===== src/rtl/uart_tx_arbiter_if.sv =====
// Handshake bundle between byte-stream clients, the shared UART transmitter and uart_tx_arbiter.
// The arbiter connects through the slave modport; clients and transmitter use master.
interface uart_tx_arbiter_if #(
    parameter int BYTE_WIDTH = 8,
    parameter int N_REQ      = 4
);
    logic [N_REQ-1:0]            req_valid;
    logic [N_REQ*BYTE_WIDTH-1:0] req_data;
    logic [N_REQ-1:0]            req_last;
    logic [N_REQ-1:0]            req_ready;
    logic                        tx_start;
    logic [BYTE_WIDTH-1:0]       tx_data;
    logic                        tx_done;
    logic                        busy;
    logic [3:0]                  grant_id;

    modport slave (
        input  req_valid, req_data, req_last, tx_done,
        output req_ready, tx_start, tx_data, busy, grant_id
    );

    modport master (
        output req_valid, req_data, req_last, tx_done,
        input  req_ready, tx_start, tx_data, busy, grant_id
    );
endinterface


===== src/rtl/uart_tx_arbiter.sv =====
// Round-robin burst arbiter sharing one UART byte transmitter among N_REQ requesters.
// Define UART_TX_ARB_HDR_EN to prefix every burst with a {4'hA, grant_id} header byte.
module uart_tx_arbiter #(
    parameter int BYTE_WIDTH = 8,
    parameter int N_REQ      = 4
) (
    input  logic             clk,
    input  logic             arst_n,
    uart_tx_arbiter_if.slave bus
);
    localparam int IDW = 4;

    typedef enum logic [2:0] {
        S_IDLE  = 3'd0,
        S_LOAD  = 3'd1,
        S_START = 3'd2,
        S_WAIT  = 3'd3,
        S_DRAIN = 3'd4
`ifdef UART_TX_ARB_HDR_EN
        ,S_HDR  = 3'd5
`endif
    } state_e;

    state_e                state_q, state_d;
    logic [IDW-1:0]        grant_q, grant_d;
    logic [IDW-1:0]        rr_ptr_q, rr_ptr_d;
    logic [BYTE_WIDTH-1:0] tx_data_q, tx_data_d;
    logic                  last_q, last_d;
    logic                  tx_start_q;
    logic                  busy_q;
`ifdef UART_TX_ARB_HDR_EN
    logic                  hdr_q, hdr_d;
`endif

    logic [N_REQ-1:0]      valid_rot_s;
    logic [IDW-1:0]        pick_off_s;
    logic [IDW:0]          pick_sum_s;
    logic [IDW-1:0]        pick_s;
    logic [N_REQ-1:0]      grant_oh_s;
    logic                  sel_valid_s;
    logic                  sel_last_s;
    logic [BYTE_WIDTH-1:0] sel_data_s;
    logic [IDW-1:0]        rr_next_s;
    logic [N_REQ-1:0]      ready_s;

    // Rotate requests so rr_ptr lands on bit 0, then take the lowest set bit.
    always_comb begin
        valid_rot_s = N_REQ'({bus.req_valid, bus.req_valid} >> rr_ptr_q);
        pick_off_s  = '0;
        for (int k = N_REQ - 1; k >= 0; k--) begin
            pick_off_s = valid_rot_s[k] ? IDW'(k) : pick_off_s;
        end
        pick_sum_s = {1'b0, rr_ptr_q} + {1'b0, pick_off_s};
        pick_s     = (pick_sum_s >= (IDW+1)'(N_REQ)) ?
                     IDW'(pick_sum_s - (IDW+1)'(N_REQ)) : pick_sum_s[IDW-1:0];
    end

    // Select the granted requester's handshake lane.
    always_comb begin
        grant_oh_s  = {{(N_REQ-1){1'b0}}, 1'b1} << grant_q;
        sel_valid_s = |(bus.req_valid & grant_oh_s);
        sel_last_s  = |(bus.req_last & grant_oh_s);
        sel_data_s  = BYTE_WIDTH'(bus.req_data >> (32'(grant_q) * 32'(BYTE_WIDTH)));
        rr_next_s   = (grant_q == IDW'(N_REQ - 1)) ? '0 : grant_q + 4'd1;
    end

    // Next-state and datapath decode.
    always_comb begin
        state_d   = state_q;
        grant_d   = grant_q;
        rr_ptr_d  = rr_ptr_q;
        tx_data_d = tx_data_q;
        last_d    = last_q;
        ready_s   = '0;
`ifdef UART_TX_ARB_HDR_EN
        hdr_d     = hdr_q;
`endif
        case (state_q)
            S_IDLE: begin
                if (bus.req_valid != '0) begin
                    grant_d = pick_s;
`ifdef UART_TX_ARB_HDR_EN
                    state_d = S_HDR;
`else
                    state_d = S_LOAD;
`endif
                end else begin
                    state_d = S_IDLE;
                end
            end
`ifdef UART_TX_ARB_HDR_EN
            S_HDR: begin
                tx_data_d = BYTE_WIDTH'({4'hA, grant_q});
                hdr_d     = 1'b1;
                state_d   = S_START;
            end
`endif
            S_LOAD: begin
                if (sel_valid_s) begin
                    ready_s   = grant_oh_s;
                    tx_data_d = sel_data_s;
                    last_d    = sel_last_s;
                    state_d   = S_START;
                end else begin
                    state_d = S_LOAD;
                end
            end
            S_START: state_d = S_WAIT;
            S_WAIT: begin
                if (bus.tx_done) begin
                    state_d = S_DRAIN;
                end else begin
                    state_d = S_WAIT;
                end
            end
            // Starting again before tx_done drops would clip the stop bit.
            S_DRAIN: begin
                if (!bus.tx_done) begin
`ifdef UART_TX_ARB_HDR_EN
                    hdr_d = 1'b0;
                    if (hdr_q) begin
                        state_d = S_LOAD;
                    end else if (!last_q) begin
`else
                    if (!last_q) begin
`endif
                        state_d = S_LOAD;
                    end else begin
                        state_d  = S_IDLE;
                        rr_ptr_d = rr_next_s;
                    end
                end else begin
                    state_d = S_DRAIN;
                end
            end
            default: state_d = S_IDLE;
        endcase
    end

    // State, pointer, data and registered output flops.
    always_ff @(posedge clk or negedge arst_n) begin
        if (!arst_n) begin
            state_q    <= S_IDLE;
            grant_q    <= '0;
            rr_ptr_q   <= '0;
            tx_data_q  <= '0;
            last_q     <= 1'b0;
            tx_start_q <= 1'b0;
            busy_q     <= 1'b0;
`ifdef UART_TX_ARB_HDR_EN
            hdr_q      <= 1'b0;
`endif
        end else begin
            state_q    <= state_d;
            grant_q    <= grant_d;
            rr_ptr_q   <= rr_ptr_d;
            tx_data_q  <= tx_data_d;
            last_q     <= last_d;
            tx_start_q <= (state_d == S_START);
            busy_q     <= (state_d != S_IDLE);
`ifdef UART_TX_ARB_HDR_EN
            hdr_q      <= hdr_d;
`endif
        end
    end

    assign bus.req_ready = ready_s;
    assign bus.tx_start  = tx_start_q;
    assign bus.tx_data   = tx_data_q;
    assign bus.busy      = busy_q;
    assign bus.grant_id  = grant_q;
endmodule


===== src/flat_wrapper.sv =====
// flat-port wrapper written by rule: the top's interface ports become plain ports
module uart_tx_arbiter_flat 
#(
    parameter int BYTE_WIDTH = 8,
    parameter int N_REQ      = 4
)
  (clk, arst_n, bus_req_valid, bus_req_data, bus_req_last, bus_tx_done, bus_req_ready, bus_tx_start, bus_tx_data, bus_busy, bus_grant_id);
  uart_tx_arbiter_if #(.BYTE_WIDTH(BYTE_WIDTH), .N_REQ(N_REQ)) bus_i ();
  input  logic clk;
  input  logic arst_n;
  input wire logic [$bits(bus_i.req_valid)-1:0] bus_req_valid;
  input wire logic [$bits(bus_i.req_data)-1:0] bus_req_data;
  input wire logic [$bits(bus_i.req_last)-1:0] bus_req_last;
  input wire logic [$bits(bus_i.tx_done)-1:0] bus_tx_done;
  output wire logic [$bits(bus_i.req_ready)-1:0] bus_req_ready;
  output wire logic [$bits(bus_i.tx_start)-1:0] bus_tx_start;
  output wire logic [$bits(bus_i.tx_data)-1:0] bus_tx_data;
  output wire logic [$bits(bus_i.busy)-1:0] bus_busy;
  output wire logic [$bits(bus_i.grant_id)-1:0] bus_grant_id;
  assign bus_i.req_valid = bus_req_valid;
  assign bus_i.req_data = bus_req_data;
  assign bus_i.req_last = bus_req_last;
  assign bus_i.tx_done = bus_tx_done;
  assign bus_req_ready = bus_i.req_ready;
  assign bus_tx_start = bus_i.tx_start;
  assign bus_tx_data = bus_i.tx_data;
  assign bus_busy = bus_i.busy;
  assign bus_grant_id = bus_i.grant_id;
  uart_tx_arbiter #(.BYTE_WIDTH(BYTE_WIDTH), .N_REQ(N_REQ)) u_core (.clk(clk), .arst_n(arst_n), .bus(bus_i));
endmodule

===== config.mk =====
export PLATFORM = ihp-sg13g2
export DESIGN_NAME = uart_tx_arbiter_flat
export DESIGN_NICKNAME = d
export VERILOG_FILES = /design/src/rtl/uart_tx_arbiter_if.sv /design/src/rtl/uart_tx_arbiter.sv /design/src/flat_wrapper.sv
export SDC_FILE = /design/constraint.sdc
export NUM_CORES = 1
export LEC_CHECK = 0
export BUFFER_PORTS_ARGS = -buffer_cell sg13g2_buf_2
export CORE_MARGIN = 17
export CORE_UTILIZATION = 30
export DETAILED_ROUTE_END_ITERATION = 12
export GPL_TIMING_DRIVEN = 0
export HOLD_SLACK_MARGIN = 0.02
export PLACE_DENSITY = 0.6
export SLEW_MARGIN = 15
export SYNTH_ARGS = -nofsm -noshare
export SYNTH_HDL_FRONTEND = slang
export SYNTH_SLANG_ARGS = --single-unit

===== constraint.sdc =====
create_clock -name clk -period 1 [get_ports clk]
set_clock_uncertainty 0.05 [all_clocks]
set_input_delay 0 -clock clk [delete_from_list [all_inputs] [get_ports clk]]
set_output_delay 0 -clock clk [all_outputs]
set_load 0.02 [all_outputs]

[Word-level counts from Yosys, hierarchy flattened]
Index checks and enable logic that the tools add are counted.
Word-level totals
  register bits after elaboration: 22
  logic and storage cells: 45
  input port bits: 43
Cells by class
  eq/ne operators: 6
  add/subtract/negate cells: 3
  shift operators: 3
  muxes and demuxes: 14
  magnitude comparators: 1
  reductions and logical operators: 8
  bitwise gates (word level): 3
Operator list (count)
  $shr A32 B7 Y8: 1
  $mux W4: 7
  $pmux W3 S5: 1
  $eq A3 B2 Y1 const B: 3
  $and A4 B4 Y4: 2
  $reduce_or A4 Y1: 2
  $shr A8 B4 Y4: 1
  $mux W3: 2
  $add A4 B4 Y5: 1
  $ge A5 B3 Y1 const B: 1
  $add A4 B1 Y4 const B: 1
  $eq A4 B2 Y1 const B: 1
  $mux W2: 2
  $reduce_and A2 Y1: 2
  $reduce_bool A4 Y1: 1
  $shl A1 B4 Y4 const A: 1
  $sub A4 B3 Y4 const B: 1
  $eq A3 B1 Y1 const B: 1
  $eq A3 B3 Y1 const B: 1
  $logic_not A3 Y1: 1
  $reduce_and A3 Y1: 1
  $reduce_bool A3 Y1: 1
  $mux W1: 2
  $not A1 Y1: 1

[Depth between registers and ports, before layout]
Gate-level depths: netlist of the first run.
  word-level depth: 8
  depth in mapped cells: 7
  mapped depth without buffers: 6

[Least setup slack after synthesis of the first run]
OpenSTA, ideal clock, no wires.
  path type: register to register
  from: reg u_core.rr_ptr_q[0]
  to: reg u_core.grant_q[1], in the netlist u_core.bus.grant_id[1]
  clock period less this slack: 1.078 ns
  data required time: 0.827 ns
  arrival time: 0.905 ns
  stages on the path, launching flop included: 7
  setup time: 0.123 ns
  slack: -0.078 ns
  cell sequence: dfrbpq_1 nand3b_1 a21o_1 a221oi_1 a221oi_1 a221oi_1 nand2b_1
Between the ends
  longest elaborated chain between the ends: 8
  elaborated cells on any way between the ends: 9
  those cells by class: 2 x add/sub; 1 x order compare; 1 x shift; 5 x mux
RTL lines
  start: declaration: RTL line uart_tx_arbiter.sv:26  | logic [IDW-1:0] rr_ptr_q, rr_ptr_d;
  start signal: assignment: RTL line uart_tx_arbiter.sv:156  | rr_ptr_q <= rr_ptr_d;
  $shr A8 B4 Y4: RTL line uart_tx_arbiter.sv:48  | valid_rot_s = N_REQ'({bus.req_valid, bus.req_valid} >> rr_ptr_q);
  $mux W2: RTL line uart_tx_arbiter.sv:51  | pick_off_s = valid_rot_s[k] ? IDW'(k) : pick_off_s;
  $mux W4 (3 in a row): RTL line uart_tx_arbiter.sv:51
  $add A4 B4 Y5 (*): RTL line uart_tx_arbiter.sv:53  | pick_sum_s = {1'b0, rr_ptr_q} + {1'b0, pick_off_s};
  $sub A4 B3 Y4 / $ge A5 B3 Y1 (equally long branches): RTL line uart_tx_arbiter.sv:55, uart_tx_arbiter.sv:54
  $mux W4 (*): RTL line uart_tx_arbiter.sv:54  | pick_s = (pick_sum_s >= (IDW+1)'(N_REQ)) ?
  end signal: assignment: RTL line uart_tx_arbiter.sv:155  | grant_q <= grant_d;
  end: declaration: RTL line uart_tx_arbiter.sv:25  | logic [IDW-1:0] grant_q, grant_d;
Mark *: on every way between the ends. The rest lies on a longest branch, timed or not.
A chain may end at the register's enable or synchronous reset.

[Worst setup path in the final report of the first run]
Ends and elaborated chain as after synthesis.

==> run_results.csv, run 1 <==
group,metric,value,unit
layout,stdcell_area,0.00407,mm^2
timing,fmax,834,MHz
global_route,grt_pass1_vias,1683,
global_route,antenna_found_initial,0,
place,hpwlAfterDp,5.45,mm
setup_path,critical_path_class,"flop to flop",
yosys,synthTopCellsByArea,"dfrbpq_1, mux4_1, nand2_1, o21ai_1, nor2_1",
layout,final_cells,278,
timing,whs,35.1,ps
route,vias_per_cell,5.76,
timing,rsz0062_at_grt,"yes",
worst_hold_path,holdCritPathClass,"primary input to asynchronous set/reset pin",
clocking,cts_tree,"done",
clocking,cts_buffers,5,
floorplanning,die_area,0.0167,mm^2
clocking,htree_num_levels,2,
layout,final_cell_mix,"buf_2, buf_1, nand2_1, o21ai_1, dfrbpq_1",
layout,num-nets-final,320,
setup_path,critPathArrivalTime,1230,ps
floorplanning,pin_count,61,
setup_path,cp_max_fo,6,
global_route,globalRouteOverflowTotal,0,
route,metal3_length,3.12,mm
floorplanning,nWellTaps,0,
route,drtAntennaViolNets,0,
place,placed_area,0.00337,mm^2
floorplanning,dieHeight,129,um
yosys,synth.top_cell.area_share,39.5,%
clocking,cts.sinks,22,
route,firstDrtPassIters,4,
route,vias,1602,
timing,finalCriticalPeriod,1200,ps
layout,final_common_cell,"buf_2",
timing,fin_crit_sh,120,%
yosys,synthDistinctLibCells,34,
floorplanning,rows,24,
floorplanning,core,0.00858,mm^2
power_and_ir_drop,p_per_area,1320,mW/mm^2
layout,diodes,0,
setup_path,end_kind,"flop",
layout,n_fill_cell,525,
place,io_buffers,60,
yosys,syn-num-nets,208,
global_route,grt_max_degree,9,
timing,setup_viol,16,
layout,drive_gt1_share,41.0,%
yosys,synthCells,165,
route,dr.first_iter.drc_count,105,
clocking,clk_pin_slew,50,ps
timing,slew_viol_final,0,
yosys,synth_seq_area_share,39.5,%
route,drc_errors,0,
run_status,violations,"negative setup slack",
route,wl_metal4,260,um
floorplanning,die_width,129,um
power_and_ir_drop,leakage,311,nW
yosys,synth_top_area_cell,"dfrbpq_1",
timing,setup_tns,-2440,ps
yosys,synth.cell_area,0.00273,mm^2
route,drt-wirelength-per-cell,26.7,um
layout,synthToLayoutAreaGrowth,49.3,%
clocking,cts-root-buf,"buf_4",
layout,final_util,47.4,%
global_route,grt_usage,6.38,%
setup_path,start_kind,"flop",
yosys,yosys_warnings,1,
timing,tightest_slew,267,ps
clocking,clock_tree.buffer_depth,2,
flow_run,cap_violations,0,
clocking,clock_latency,190,ps
place,place_congestion,0.541,
power_and_ir_drop,power,5.37,mW
global_route,grt_pass1_wl,11.7,mm
route,metal2_length,4.04,mm
route,wl,7.43,mm
place,dpl_worst_slack,-385,ps
power_and_ir_drop,vdd_drop_max,13.8,mV
timing,maxSlewHeadroom,89.4,%
setup_path,worstPathRequired,1030,ps
place,dp_cells,235,
timing,hold_violations,0,
floorplanning,initial_utilization,31.8,%
yosys,synth-seq-cells,22,
timing,drv_fanout,0,
yosys,syn_area_per_cell,16.5,um^2
timing,setup_slack,-199,ps
run_status,status,"finished with violations",
-- timing repair --
item / in CTS / in global routing
endpoints found under the hold margin: 2 / 0
setup buffers: 32 / 10
endpoints found under the setup margin: 20 / 24
hold buffers: 1 / 0
pin swaps: 17 / 12
resized for setup: 38 / 17
-- worst max-delay path, cell delays in order, from the launching register on --
cell      delay, ps
dfrbpq_2        220
buf_8            90
buf_16           60
nand2b_1         80
nand4_1         110
o21ai_1         170
nor3_1           80
a221oi_1        150
nand2b_1         70
-- worst paths after layout --
path / startpoint / endpoint / slack, ps / depth (start not counted)
max in group asynchronous: arst_n / u_core.rr_ptr_q[1] / 550 / 3
max: u_core.rr_ptr_q[0] / u_core.bus.grant_id[1] / -200 / 8
min in group clk: bus_req_data[1] / u_core.bus.tx_data[1] / 110 / 4
min: arst_n / u_core.state_q[1] / 40 / 2
min reg2reg: u_core.bus.tx_data[5] / u_core.bus.tx_data[5] / 240 / 2
max reg2reg: u_core.rr_ptr_q[0] / u_core.bus.grant_id[1] / -200 / 8
-- final cells by class --
type | instances | area (um^2) | area share, %
Timing Repair Buffer | 106 | 1130 | 27.7
Multi-Input combinational cell | 127 | 1530 | 37.6
Clock inverter | 2 | 10.9 | 0.267
Buffer | 7 | 172 | 4.24
Inverter | 8 | 54.4 | 1.34
Clock buffer | 6 | 79.8 | 1.96
Sequential cell | 22 | 1090 | 26.8
-- kinds of logic after synthesis --
group	Yosys count	synth area share, %
flops	22	39.5
xor+xnor	3	1.60
simple gates	82	26.5
buf+inv	16	6.13
mux	12	15.3
compound gates	30	10.9
-- report_power, final --
part	internal [mW]	switching [mW]	total (mW)
clock	0.202	0.212	0.414
sequential	1.71	0.183	1.89
combinational	1.74	1.31	3.06
total	3.66	1.71	5.37
-- synth_stat cells --
cell type / instances
buf_8: 3
nor3_2: 1
dfrbpq_1: 22
or3_1: 1
nor2_2: 1
mux4_1: 10
nand2_2: 1
and2_1: 1
mux2_1: 2
and3_1: 2
or2_1: 2
a22oi_1: 1
buf_4: 2
xnor2_1: 1
and4_1: 1
o21ai_1: 19
buf_1: 3
xor2_1: 2
nand2b_2: 1
nor4_1: 3
a21oi_1: 5
a21o_1: 2
inv_2: 1
nor3_1: 4
inv_1: 7
nor2b_2: 1
nor2b_1: 1
nor2_1: 13
nand3b_1: 2
nand2_1: 28
a221oi_1: 3
nand3_1: 7
nand4_1: 2
nand2b_1: 10
-- layer usage --
metal | up-vias | track usage (%) | share of wire [%]
Metal3 | 39 | 9.60 | 42
Metal1 | 846 | - | -
Metal5 | - | 0 | 0.081
Metal4 | 2 | 0.257 | 3.5
Metal2 | 715 | 16.5 | 54
-- state kept, by name, summed over array words and instances (netlist names) --
register,count
u_core.state_q,3
u_core.bus.busy,1
u_core.bus.grant_id,4
u_core.last_q,1
u_core.bus.tx_data,8
u_core.rr_ptr_q,4
u_core.bus.tx_start,1
Power figures use the tool's default switching activity.
==> run 2: changes to the inputs <==
--- a/config.mk
+++ b/config.mk
@@ -12,5 +12,5 @@
 export GPL_TIMING_DRIVEN = 0
 export HOLD_SLACK_MARGIN = 0.02
-export PLACE_DENSITY = 0.6
+export PLACE_DENSITY = 0.58
 export SLEW_MARGIN = 15
 export SYNTH_ARGS = -nofsm -noshare
==> constraint.sdc (replaced) <==
create_clock -name clk -period 1.15 [get_ports clk]
set_clock_uncertainty 0.05 [all_clocks]
set_input_delay 0 -clock clk [delete_from_list [all_inputs] [get_ports clk]]
set_output_delay 0 -clock clk [all_outputs]
set_load 0.005 [all_outputs]
==> run 2 against run 1 <==
Against the previous run:
- routed wire length shrank 7.0%
- power shrank 24%
- final area shrank 7.2%
- critical endpoint is now u_core.bus.grant_id[0]
- global-route usage shrank 0.55 points
- critical path type unchanged
- setup slack gained 160 ps
- non-clock buffer count shrank 11
- fmax grew 1.2%
- count of clock-buffer cells in the layout shrank 1
- the flow still finishes with violations (negative setup slack)
- sequential cell count is the same
- die area is the same
==> run_results.csv, run 2 (synthesis gave the netlist of run 1 again) <==
group,metric,value,unit
run_status,status,"finished with violations",
run_status,violations,"negative setup slack",
floorplanning,dieHeight,129,um
layout,synthToLayoutAreaGrowth,38.6,%
setup_path,critical_path_class,"flop to flop",
power_and_ir_drop,power_frac_clock,8.5,%
floorplanning,initial_utilization,31.8,%
global_route,grt_max_degree,9,
timing,fmax,844,MHz
route,metal2_length,3.93,mm
setup_path,cp_max_fo,3,
timing,setup_slack,-34.6,ps
power_and_ir_drop,pwr-share-comb,51.3,%
power_and_ir_drop,leakage,321,nW
power_and_ir_drop,switching_share,30.5,%
floorplanning,die_width,129,um
layout,seqCellArea,0.00109,mm^2
route,drc_errors,0,
place,place_congestion,0.569,
route,vias,1526,
route,drt-wirelength-per-cell,26.0,um
clocking,htree_num_levels,2,
timing,setup_viol,2,
setup_path,start_kind,"flop",
layout,drive_gt1_share,36.5,%
power_and_ir_drop,power_switching,1.24,mW
route,metal3_length,2.89,mm
layout,diodes,0,
timing,finalCriticalPeriod,1180,ps
global_route,grt_pass1_wl,10.5,mm
layout,n_fill_cell,546,
global_route,grt_pass1_vias,1582,
flow_run,cap_violations,0,
route,drtAntennaViolNets,0,
route,dr.first_iter.drc_count,77,
layout,final_cell_mix,"buf_2, buf_1, nand2_1, o21ai_1, dfrbpq_1",
setup_path,critPathArrivalTime,1200,ps
layout,stdcell_area,0.00378,mm^2
layout,largest_reg_flops,8,
clocking,cts-root-buf,"buf_4",
power_and_ir_drop,vdd_drop_max,6.34,mV
clocking,cts_tree,"done",
clocking,clk_pin_slew,50,ps
place,hpwlAfterDp,5.45,mm
floorplanning,nWellTaps,0,
timing,maxSlewHeadroom,89.9,%
power_and_ir_drop,seq_power_share,40.1,%
floorplanning,rows,24,
timing,drv_fanout,0,
place,placed_area,0.00333,mm^2
global_route,globalRouteOverflowTotal,0,
place,io_buffers,60,
layout,final_cells,266,
clocking,clock_tree.buffer_depth,2,
timing,tightest_slew,253,ps
route,firstDrtPassIters,4,
clocking,cts_buffers,5,
clocking,clock_latency,190,ps
floorplanning,core,0.00858,mm^2
layout,num-nets-final,309,
timing,rsz0062_at_grt,"yes",
global_route,antenna_found_initial,0,
floorplanning,die_area,0.0167,mm^2
clocking,cts.sinks,22,
global_route,grt_usage,5.83,%
layout,multiInputGateArea,0.00151,mm^2
route,wl_metal4,94,um
route,wl,6.91,mm
power_and_ir_drop,p_per_area,1080,mW/mm^2
setup_path,worstPathRequired,1160,ps
timing,slew_viol_final,0,
power_and_ir_drop,p_int,2.83,mW
timing,hold_violations,0,
setup_path,end_kind,"flop",
floorplanning,pin_count,61,
layout,final_common_cell,"buf_2",
timing,fin_crit_sh,103,%
place,dp_cells,234,
worst_hold_path,holdCritPathClass,"primary input to flop",
route,vias_per_cell,5.74,
run 2: cell types whose count changed in the layout (fill, tap and decap cells not counted), moves of 2 or more:
cell / previous run / this run
buf_1: 30 / 28
buf_16: 4 / 1
buf_2: 65 / 62
buf_8: 11 / 8
inv_4: 2 / 0
run 2: power by group through the flow:
stage          clock (mW)  sequential, mW  combinational [mW]
3_5_place_dp            0            1.65                1.71
4_1_cts             0.356            1.63                1.96
2_1_floorplan           0            1.62                1.20
6_report            0.348            1.64                2.09
3_3_place_gp            0            1.65                1.66
5_1_grt             0.395            1.67                2.29
run 2: what timing repair did:
item	4_1_cts	5_1_grt
setup buffers	13	12
setup endpoints to repair	18	15
resized for setup	26	7
hold buffers	1	0
hold endpoints to repair	2	0
pin swaps	7	10
run 2: per-stage QoR:
stage / utilization (%) / setup TNS [ps] / total power [mW] / hold slack (ps) / setup WS [ps]
3_5_place_dp: 38.9 / -2770 / 3.35 / 140 / -294
2_1_floorplan: - / 0 / 2.82 / 13.2 / 72.1
5_1_grt: 44.0 / -224 / 4.35 / 115 / -112
6_report: 44.0 / -63.2 / 4.08 / 108 / -34.6
4_1_cts: 42.4 / -52.8 / 3.95 / 100 / -33.8
3_3_place_gp: 38.1 / -915 / 3.31 / 139 / -85.9
run 2: worst paths after layout:
path / depth (start not counted) / startpoint / slack, ps / end
setup reg to reg: 7 / u_core.rr_ptr_q[0] / -30 / u_core.bus.grant_id[0]
max in group asynchronous: 3 / arst_n / 620 / u_core.last_q
hold reg to reg: 2 / u_core.bus.tx_data[2] / 230 / u_core.bus.tx_data[2]
hold / removal: 4 / bus_req_data[0] / 110 / u_core.bus.tx_data[0]
setup / recovery: 7 / u_core.rr_ptr_q[0] / -30 / u_core.bus.grant_id[0]
min in group asynchronous: 2 / arst_n / 140 / u_core.bus.tx_data[7]
run 2: layout make-up:
cell class	instances	share of cell area (%)
Multi-Input combinational cell	127	40.1
Sequential cell	22	28.9
Timing Repair Buffer	95	24.5
Buffer	7	3.12
Clock buffer	5	1.92
Inverter	8	1.20
Clock inverter	2	0.288
run 2: critical path: stages (launching register included):
cell      delay (ps)
dfrbpq_2         210
buf_1             80
nand3b_1          90
a21o_1           140
a221oi_1         140
a221oi_1         100
xor2_1           130
o21ai_1          110
run 2: metal layers:
metal | share of wire, % | track usage, % | vias up
Metal1 | - | - | 823
Metal5 | 0 | 0 | -
Metal4 | 1.4 | 0.0286 | 0
Metal2 | 57 | 15.0 | 682
Metal3 | 42 | 8.95 | 21
==> run 3: changes to the inputs <==
- SKIP_CTS_REPAIR_TIMING: default -> 1
==> run 3 against run 2 <==
Against the previous run:
- the flow still finishes with violations (negative setup slack)
- first-iteration DRC count rose by 2.6%
- clock power barely moved
- final cell count did not move
- final area barely moved
- combinational power barely moved
- count of clock-buffer cells in the layout did not move
- sequential cell count did not move
- largest cell class unchanged
- non-clock buffer count did not move
- die area did not move
- fmax fell by 3.8%
- utilization barely moved
==> run_results.csv, run 3 (synthesis gave the netlist of run 1 again) <==
group,metric,value,unit
route,firstDrtPassIters,4,
clocking,clock_latency,190,ps
clocking,htree_num_levels,2,
worst_hold_path,holdCritPathClass,"primary input to flop",
place,placed_area,0.00333,mm^2
power_and_ir_drop,pwr-share-comb,51.0,%
place,place_congestion,0.569,
place,io_buffers,60,
setup_path,critPathArrivalTime,1260,ps
global_route,grt_max_degree,9,
global_route,grt_pass1_vias,1535,
route,dr.first_iter.drc_count,79,
layout,synthToLayoutAreaGrowth,38.5,%
clocking,cts_tree,"done",
flow_run,cap_violations,0,
floorplanning,nWellTaps,0,
setup_path,critical_path_class,"flop to flop",
global_route,globalRouteOverflowTotal,0,
clocking,clk_pin_slew,50,ps
timing,setup_slack,-80.9,ps
setup_path,crit_start,"u_core.rr_ptr_q[0]",
power_and_ir_drop,power_frac_clock,8.5,%
route,metal3_length,2.86,mm
timing,setup_tns,-169,ps
route,vias_per_cell,5.80,
route,drt-wirelength-per-cell,26.6,um
layout,num-nets-final,309,
layout,stdcell_area,0.00377,mm^2
run_status,violations,"negative setup slack",
layout,largest_reg_flops,8,
run_status,status,"finished with violations",
clocking,cts_buffers,5,
layout,final_cell_mix,"buf_2, buf_1, nand2_1, o21ai_1, dfrbpq_1",
place,hpwlAfterDp,5.45,mm
layout,multiInputGateArea,0.00151,mm^2
global_route,antenna_found_initial,0,
layout,seqCellArea,0.00109,mm^2
floorplanning,dieHeight,129,um
timing,hold_violations,0,
setup_path,worstPathRequired,1180,ps
setup_path,crit_end,"u_core.bus.grant_id[1]",
timing,maxSlewHeadroom,89.0,%
global_route,grt_pass1_wl,10.2,mm
power_and_ir_drop,power_switching,1.25,mW
timing,rsz0062_at_grt,"yes",
setup_path,cp_max_fo,6,
power_and_ir_drop,seq_power_share,40.4,%
floorplanning,pin_count,61,
floorplanning,initial_utilization,31.8,%
setup_path,reg2regPathDepth,9,
floorplanning,rows,24,
route,vias,1544,
floorplanning,die_width,129,um
clocking,cts.sinks,22,
timing,tightest_slew,276,ps
setup_path,r2r_start,"u_core.rr_ptr_q[0]",
timing,setup_viol,8,
floorplanning,die_area,0.0167,mm^2
route,drc_errors,0,
route,metal2_length,4.08,mm
global_route,grt_usage,5.66,%
power_and_ir_drop,vdd_drop_max,6.33,mV
floorplanning,core,0.00858,mm^2
timing,fmax,812,MHz
power_and_ir_drop,p_int,2.81,mW
timing,fin_crit_sh,107,%
layout,final_common_cell,"buf_2",
timing,slew_viol_final,0,
setup_path,worstReg2RegEnd,"u_core.bus.grant_id[1]",
clocking,clock_tree.buffer_depth,2,
layout,n_fill_cell,549,
route,drtAntennaViolNets,0,
power_and_ir_drop,p_per_area,1080,mW/mm^2
timing,finalCriticalPeriod,1230,ps
setup_path,start_kind,"flop",
route,wl,7.08,mm
layout,drive_gt1_share,36.5,%
route,wl_metal4,139,um
setup_path,reg2reg_slack,-80,ps
power_and_ir_drop,leakage,321,nW
timing,drv_fanout,0,
layout,diodes,0,
power_and_ir_drop,switching_share,30.8,%
setup_path,end_kind,"flop",
clocking,cts-root-buf,"buf_4",
[run 3: worst min path at each step]
stage	from	to	slack (ps)	cells after the start
CTS	bus_tx_done	u_core.state_q[2]	-70	2
detailed placement	bus_tx_done	u_core.state_q[2]	140	2
finish	bus_req_data[0]	u_core.bus.tx_data[0]	110	4
global placement	bus_tx_done	u_core.state_q[2]	140	2
global route	bus_req_data[21]	u_core.bus.tx_data[5]	110	4
floorplan	bus_req_valid[1]	bus_req_ready[1]	10	2
[run 3: final cells by class]
| type | count | area share, % |
|---|---|---|
| timing repair buffer | 94 | 24.1 |
| clock inverter | 2 | 0.288 |
| multi-input combinational | 127 | 40.1 |
| clock buffer | 5 | 1.92 |
| sequential | 22 | 28.8 |
| buffer | 8 | 3.51 |
| inverter | 8 | 1.20 |
[run 3: worst max-delay path: stages, from the launching register on]
cell and delay (ps):
dfrbpq_2 220, buf_8 90, buf_16 70, nand2b_1 70
buf_1 80, nand4_1 140, o21ai_1 100, nor3_1 80
a221oi_1 140, nand2b_1 80
[run 3: metal layers]
layer / vias to the layer above / share of wire (%) / global-route usage [%]
Metal5: - / 0 / 0
Metal4: 0 / 2.0 / 0.0286
Metal3: 30 / 40 / 8.86
Metal2: 697 / 58 / 14.4
Metal1: 817 / - / -
[run 3: metrics by stage]
stage | hold WS [ps] | utilization, % | instances | worst slack [ps] | power (mW)
4_1_cts | -66.3 | 39.8 | 241 | -328 | 3.71
6_report | 115 | 44.0 | 266 | -80.9 | 4.06
3_5_place_dp | 140 | 38.9 | 234 | -294 | 3.35
3_3_place_gp | 139 | 38.1 | 225 | -85.9 | 3.31
2_1_floorplan | 13.2 | - | 165 | 72.1 | 2.82
5_1_grt | 110 | 44.0 | 266 | -171 | 4.32
[run 3: power by group through the flow]
stage,registers [mW],logic (mW),clock network [mW]
floorplan,1.62,1.20,0
global placement,1.65,1.66,0
detailed placement,1.65,1.71,0
CTS,1.64,1.72,0.356
global route,1.67,2.26,0.391
finish,1.64,2.07,0.347
